<file path="config.mk">
export PLATFORM = asap7
export DESIGN_NAME = uart_tx
export DESIGN_NICKNAME = d
export VERILOG_FILES = /design/src/rtl/uart_tx.sv
export SDC_FILE = /design/constraint.sdc
export NUM_CORES = 1
export LEC_CHECK = 0
export BUFFER_PORTS_ARGS = -buffer_cell BUFx3_ASAP7_75t_R
export CAP_MARGIN = 15
export CORE_MARGIN = 2
export CORE_UTILIZATION = 25
export CORNER = WC
export DETAILED_ROUTE_END_ITERATION = 6
export GPL_TIMING_DRIVEN = 1
export SYNTH_ARGS = -nofsm -noshare
export SYNTH_HDL_FRONTEND = slang
export SYNTH_SLANG_ARGS = --single-unit
</file>
<file path="constraint.sdc">
# times in ps, capacitances in fF
create_clock -name i_clk -period 535 [get_ports i_clk]
set_input_delay 107 -clock i_clk [delete_from_list [all_inputs] [get_ports i_clk]]
set_output_delay 107 -clock i_clk [all_outputs]
set_load 0.5 [all_outputs]
</file>
<file path="src/rtl/uart_tx.sv">
// uart_tx: UART transmitter. Serialises one byte per i_Tx_Dv strobe, LSB
// first, framed as start(0), D0..D7, [even parity], stop(1).
//
// Build option: define UART_TX_PARITY_EN to include the even-parity bit
// (11-bit frame). Leave it undefined for a 10-bit frame with no parity.
//
// Parameters:
//   CLK_CY_PER_BIT  clock cycles per serial bit (2..65535)
// Ports:
//   i_clk        system clock, rising edge
//   i_rst        synchronous active-high reset
//   i_Tx_Dv      one-cycle strobe, i_Tx_Byte valid
//   i_Tx_Byte    byte to send
//   o_Tx_Serial  serial line, idles high
//   o_Tx_Active  high from start bit through stop bit
//   o_Tx_Done    one-cycle pulse after the stop bit
module uart_tx #(
  parameter int CLK_CY_PER_BIT = 87
) (
  input  logic       i_clk,
  input  logic       i_rst,
  input  logic       i_Tx_Dv,
  input  logic [7:0] i_Tx_Byte,
  output logic       o_Tx_Serial,
  output logic       o_Tx_Active,
  output logic       o_Tx_Done
);

`ifdef UART_TX_PARITY_EN
  typedef enum logic [2:0] {
    S_IDLE, S_START, S_DATA, S_PARITY, S_STOP, S_CLEANUP
  } state_e;
`else
  typedef enum logic [2:0] {
    S_IDLE, S_START, S_DATA, S_STOP, S_CLEANUP
  } state_e;
`endif

  localparam logic [15:0] LastCnt = 16'(CLK_CY_PER_BIT - 1);

  state_e      state_q;
  logic [15:0] clk_cnt_q;
  logic [2:0]  bit_idx_q;
  logic [7:0]  byte_q;
`ifdef UART_TX_PARITY_EN
  logic        parity_q;
`endif
  logic        serial_q;
  logic        active_q;
  logic        done_q;

  logic bit_end;
  assign bit_end = (clk_cnt_q == LastCnt);

  // Outputs are registered: each transition loads the line value of the
  // bit being entered, so the line changes on the same edge as the state.
  always_ff @(posedge i_clk) begin
    if (i_rst) begin
      state_q   <= S_IDLE;
      clk_cnt_q <= '0;
      bit_idx_q <= '0;
      byte_q    <= '0;
`ifdef UART_TX_PARITY_EN
      parity_q  <= 1'b0;
`endif
      serial_q  <= 1'b1;
      active_q  <= 1'b0;
      done_q    <= 1'b0;
    end else begin
      done_q <= 1'b0;
      case (state_q)
        // CLEANUP accepts a strobe exactly like IDLE, giving the
        // minimum N+1 stop-bit gap for back-to-back frames.
        S_IDLE, S_CLEANUP: begin
          serial_q  <= 1'b1;
          active_q  <= 1'b0;
          clk_cnt_q <= '0;
          bit_idx_q <= '0;
          state_q   <= S_IDLE;
          if (i_Tx_Dv) begin
            byte_q   <= i_Tx_Byte;
`ifdef UART_TX_PARITY_EN
            parity_q <= ^i_Tx_Byte;
`endif
            serial_q <= 1'b0;
            active_q <= 1'b1;
            state_q  <= S_START;
          end
        end
        S_START: begin
          if (bit_end) begin
            clk_cnt_q <= '0;
            serial_q  <= byte_q[0];
            state_q   <= S_DATA;
          end else begin
            clk_cnt_q <= clk_cnt_q + 16'd1;
          end
        end
        S_DATA: begin
          if (bit_end) begin
            clk_cnt_q <= '0;
            if (bit_idx_q == 3'd7) begin
              bit_idx_q <= '0;
`ifdef UART_TX_PARITY_EN
              serial_q  <= parity_q;
              state_q   <= S_PARITY;
`else
              serial_q  <= 1'b1;
              state_q   <= S_STOP;
`endif
            end else begin
              bit_idx_q <= bit_idx_q + 3'd1;
              serial_q  <= byte_q[bit_idx_q + 3'd1];
            end
          end else begin
            clk_cnt_q <= clk_cnt_q + 16'd1;
          end
        end
`ifdef UART_TX_PARITY_EN
        S_PARITY: begin
          if (bit_end) begin
            clk_cnt_q <= '0;
            serial_q  <= 1'b1;
            state_q   <= S_STOP;
          end else begin
            clk_cnt_q <= clk_cnt_q + 16'd1;
          end
        end
`endif
        S_STOP: begin
          if (bit_end) begin
            clk_cnt_q <= '0;
            serial_q  <= 1'b1;
            active_q  <= 1'b0;
            done_q    <= 1'b1;
            state_q   <= S_CLEANUP;
          end else begin
            clk_cnt_q <= clk_cnt_q + 16'd1;
          end
        end
        default: begin
          clk_cnt_q <= '0;
          bit_idx_q <= '0;
          serial_q  <= 1'b1;
          active_q  <= 1'b0;
          state_q   <= S_IDLE;
        end
      endcase
    end
  end

  assign o_Tx_Serial = serial_q;
  assign o_Tx_Active = active_q;
  assign o_Tx_Done   = done_q;

endmodule
</file>
==> results of run 1 <==
## sequential cells by signal, summed over array words and instances, names as in the netlist
register,cells
bit_idx_q,3
o_Tx_Active,1
clk_cnt_q,16
byte_q,8
o_Tx_Serial,1
o_Tx_Done,1
state_q,3
## critical path, delay by kind of cell, from the launching register on
family        cells  cell delay, ps
buf+inv           1              44
flops             1             107
simple gates      5             320
## layout make-up
cell class              count  area (sq um)  area share, %
flip-flops and latches     33          9.62           35.6
clock buffers               8         0.802           2.96
well taps                  70          2.04           7.55
repair buffers             20          1.65           6.09
inverters                  11         0.481           1.78
multi-input cells         123          12.5           46.0
## report_power, final
part	total (uW)	switching, uW	internal [uW]
clock network	38.6	19.8	18.8
registers	61.8	1.81	59.9
logic	13.7	5.81	7.69
## Yosys cell counts
cell type and instances:
OR5x2 1, AOI221x1 1, NAND3x1 1, XOR2x2 3, OAI21x1 3, OA211x2 11
AOI21x1 3, BUFx2 18, NAND2x1 20, AO221x1 2, DFFHQNx1 33, OR5x1 3
AND4x1 6, AO32x1 1, NOR2x1 6, AO21x1 9, XNOR2x2 1, INVx1 11
AND3x2 2, OA21x2 5, OR3x1 9, OR2x4 1, AND2x2 7, OR4x1 1
AND5x1 4, AND3x1 18, OR2x2 3, OR4x2 1, AND2x4 1
## worst max-delay path by stage
stage,to,slack [ps],cells after the start
6_report,clk_cnt_q[14],40,6
3_5_place_dp,clk_cnt_q[14],52,6
3_3_place_gp,clk_cnt_q[14],56,6
2_1_floorplan,clk_cnt_q[15],48,5
4_1_cts,clk_cnt_q[14],41,6
5_1_grt,clk_cnt_q[14],29,6
## routing by layer
metal  up-vias  global-route usage, %
M6           0                      0
M3          57                   4.36
M5           2                   1.26
M7           -                      0
M2         836                   6.53
M1         667                      -
M4          19                   1.23
## logic make-up (layout without fill, tap and decap cells)
family,count (synthesis),count (layout),synth area share (%)
buf+inv,29,39,7.51
xor+xnor,4,4,2.69
compound gates,35,35,16.3
flops,33,33,40.3
simple gates,84,84,33.2
## per-stage QoR
| step | cells | instance area (sq um) | worst slack [ps] | power [uW] | util, % |
|---|---|---|---|---|---|
| after global placement | 257 | 26.2 | 55.5 | 78.1 | 28.7 |
| after CTS | 265 | 27.0 | 40.6 | 115 | 29.6 |
| after floorplan | 185 | 23.9 | 48.0 | 76.4 | - |
| final | 265 | 27.0 | 40.4 | 114 | 29.6 |
| after detailed placement | 257 | 26.2 | 52.5 | 78.1 | 28.7 |
| after global routing | 265 | 27.0 | 28.8 | 118 | 29.6 |
==> qor.csv, run 1 <==
metric,value,unit
share of layout cells above drive strength 1,32.8,%
max_cap viols,0,
mapped cell area,23.9,sq um
Global Route Usage Sum,2.70,%
max-slew violation count,0,
register area share after synthesis,40.3,%
Worst-Margin Slew,179,ps
layout net count,205,
vias,1581,
Worst Hold Depth,2,
Crit Reg-Reg Endpoint,clk_cnt_q[14],
post-synth top area cell,DFFHQNx1,
routed wl M4,26,microns
Crit. End Element,flop,
CTS tree,done,
GRT Residual Overflow,0,
hold slack,38.7,ps
library cells used by synthesis,29,
RR Startpoint,clk_cnt_q[2],
clk_skew,8.14,ps
"Cell Chain, Critical Path",OR5x2 -> OR5x1 -> BUFx2 -> OR4x1 -> NAND2x1 -> AND3x2,
Rel. slew slack,44.1,%
Worst EP required,590,ps
CP max FO,6,
worst reg2reg path depth,6,
Worst-Skew Late Latency,78,ps
M3 WL post-DR,186,microns
Seq cells post-synth,33,
critical path arrival,550,ps
CTS H-tree lvls,2,
WL/cell,1.58,microns
Synth Warn #,1,
Fmax achieved,2.02,GHz
Vert. Die Dim,13.8,microns
Pleak,0.319,uW
Hold EP,bit_idx_q[2],
Starting DRT DRC Count,69,
Cells after Synth,185,
vias in the first global route,1465,
RSZ-0062 raised after global routing,no,
Max clock buf depth,2,
Crit path largest cell delay,107,ps
Clock Sinks,33,
period utilization,92.5,%
num rows,35,
diode count,0,
P&R area growth vs syn,13.3,%
Hold Buf Count CTS,0,
Peak VDD IR,910,uV
hold_sp,i_rst,
worst min path class,in2reg,
critical path launch point type,flop,
Critical Path Start,clk_cnt_q[2],
core box area,91.3,sq um
Initial Utilization,26.1,%
I/O pin count,14,
IO buf count,13,
Pre-antenna DRT Iters,4,
Final Hold Vio Count,0,
Setup-failing EPs final,0,
Yosys top cell area share,40.3,%
RD Place Congestion,0.518,
synth top area cells,"DFFHQNx1, NAND2x1, AND3x1",
"CTS clk-pin slew, worst paths",51,ps
Final min period,495,ps
"Slowest-stage cell, CP",DFFHQNx1,
Post-CTS Setup Repair Bufs,0,
first-pass GRT wire length,681,microns
Vias/cell,5.97,
die area,190,sq um
most frequent cells in the layout,"DFFHQNx1, NAND2x1, AND3x1, BUFx3, BUFx2",
Post-DP HPWL,302,microns
post-route antenna net violation count,0,
Syn Nets,196,
post_cts resized,0,
clock buffer count from CTS,5,
Power Density,4220,mW/mm^2
internal reg-to-reg setup slack,40,ps
"most common cell after layout, fill and taps aside",DFFHQNx1,
clk root buf,BUFx2,
status,"finished, final reports clean",
Final TNS setup,0,ps
M2 WL,186,microns
Die Wd,13.8,microns
Syn Area/Cell,0.129,sq um
routed wire length,418,microns
post-route DRC violation count,0,
Filler Cells Inserted,444,
Worst Setup Path Type,reg2reg,
largest net degree at the start of global routing,18,
Power figures use the tool's default switching activity.
==> run 2: changes to the inputs <==
--- a/config.mk
+++ b/config.mk
@@ -7,11 +7,14 @@
 export LEC_CHECK = 0
 export BUFFER_PORTS_ARGS = -buffer_cell BUFx3_ASAP7_75t_R
 export CAP_MARGIN = 15
+export CELL_PAD_IN_SITES_DETAIL_PLACEMENT = 1
+export CELL_PAD_IN_SITES_GLOBAL_PLACEMENT = 1
 export CORE_MARGIN = 2
 export CORE_UTILIZATION = 25
 export CORNER = WC
 export DETAILED_ROUTE_END_ITERATION = 6
 export GPL_TIMING_DRIVEN = 1
+export PLACE_DENSITY_LB_ADDON = 0.1
 export SYNTH_ARGS = -nofsm -noshare
 export SYNTH_HDL_FRONTEND = slang
 export SYNTH_SLANG_ARGS = --single-unit
==> run 2 against run 1 <==
Against the previous run: register-to-register slack got worse by 8 ps; total power decreased by 5.4%; critical path depth decreased by 1; sequential power about the same; final cell count decreased by 0.75%; largest power group unchanged; worst setup slack got worse by 8.0 ps; critical path type unchanged; critical endpoint is now clk_cnt_q[15]; design area decreased by 0.86%; flip-flop and latch count unchanged; via count increased by 2.2%; clock skew decreased by 1.5 ps; maximum frequency decreased by 1.6%.
==> qor.csv, run 2 (synthesized netlist as in run 1, its figures left out) <==
metric,value,unit
status,"finished, final reports clean",
first-pass GRT wire length,779,microns
routed wl M4,26,microns
Worst-Skew Late Latency,77,ps
Worst EP required,592,ps
"most common cell after layout, fill and taps aside",DFFHQNx1,
share of layout cells above drive strength 1,32.1,%
"CTS clk-pin slew, worst paths",46,ps
most frequent cells in the layout,"DFFHQNx1, NAND2x1, AND3x1, BUFx3, BUFx2",
Rel. slew slack,43.9,%
Pleak,0.315,uW
M3 WL post-DR,209,microns
vias,1615,
Peak VDD IR,802,uV
max_cap viols,0,
Power Density,4030,mW/mm^2
post-route antenna net violation count,0,
CP max FO,6,
overall power,108,uW
GRT Residual Overflow,0,
Max clock buf depth,2,
Initial Utilization,26.1,%
RSZ-0062 raised after global routing,no,
clk root buf,BUFx2,
period utilization,94.0,%
Largest Register,clk_cnt_q,
WL/cell,1.79,microns
Clock Sinks,33,
Vert. Die Dim,13.8,microns
Final TNS setup,0,ps
Crit. End Element,flop,
layout net count,205,
Post-DP HPWL,337,microns
clock buffer count from CTS,5,
Pre-antenna DRT Iters,4,
clk_skew,6.67,ps
RD Place Congestion,0.542,
Worst-Margin Slew,180,ps
critical path arrival,559,ps
post-route DRC violation count,0,
num rows,35,
P&R area growth vs syn,12.3,%
die area,190,sq um
Post-CTS Setup Repair Bufs,0,
hold slack,44.5,ps
Hold Buf Count CTS,0,
post_cts resized,0,
Fmax achieved,1.99,GHz
vias in the first global route,1611,
largest net degree at the start of global routing,18,
Final Hold Vio Count,0,
max FFs per register,16,
CTS H-tree lvls,2,
largest registers,"clk_cnt_q x16, byte_q x8",
Filler Cells Inserted,513,
Worst Hold Depth,2,
core box area,91.3,sq um
M2 WL,218,microns
diode count,0,
Starting DRT DRC Count,58,
worst reg2reg path depth,5,
worst min path class,in2reg,
Worst Setup Path Type,reg2reg,
Global Route Usage Sum,3.11,%
max-slew violation count,0,
Vias/cell,6.14,
IO buf count,13,
Die Wd,13.8,microns
I/O pin count,14,
highest metal used,M5,
routed wire length,470,microns
CTS tree,done,
critical path launch point type,flop,
Setup-failing EPs final,0,
Final min period,503,ps
## run 2: cell types whose count changed in the layout (fill, tap and decap cells not counted), sizes merged
cell and delta:
BUF -2
## run 2: metrics by stage
step	cells	instance area [sq um]	setup WS [ps]	util [%]
after global routing	263	26.8	18.0	29.4
final	263	26.8	32.4	29.4
after global placement	257	26.2	45.0	28.7
after CTS	263	26.8	29.8	29.4
after detailed placement	257	26.2	34.0	28.7
after floorplan	185	23.9	48.0	-
## run 2: layout make-up
cell class / count / area (sq um) / area share, %
clock buffers: 6 / 0.569 / 2.12
inverters: 11 / 0.481 / 1.79
multi-input cells: 123 / 12.5 / 46.4
flip-flops and latches: 33 / 9.62 / 35.9
well taps: 70 / 2.04 / 7.61
repair buffers: 20 / 1.65 / 6.14
## run 2: final timing paths
check / startpoint / to / slack, ps
min reg2reg: clk_cnt_q[4] / clk_cnt_q[4] / 107
max: clk_cnt_q[4] / clk_cnt_q[15] / 32
max reg2reg: clk_cnt_q[4] / clk_cnt_q[15] / 32
min: i_rst / bit_idx_q[2] / 45
## run 2: metal layers
layer,GRT usage [%],up-vias
M6,0,0
M1,-,665
M3,5.48,40
M4,1.44,14
M5,1.11,0
M2,7.24,896
M7,0,-
## run 2: power breakdown
| part | leakage (uW) | internal, uW | switching, uW | total (uW) |
|---|---|---|---|---|
| logic | 0.219 | 7.70 | 5.90 | 13.8 |
| clock network | 0.00896 | 13.6 | 18.7 | 32.3 |
| registers | 0.0869 | 60.0 | 1.87 | 61.9 |
| total | 0.315 | 81.3 | 26.4 | 108 |
## run 2: critical path: stages (launching register included)
cell and delay [ps]:
DFFHQNx1 102, OR5x2 108, OR5x1 103, OR5x1 88
XOR2x2 57, AND2x4 26
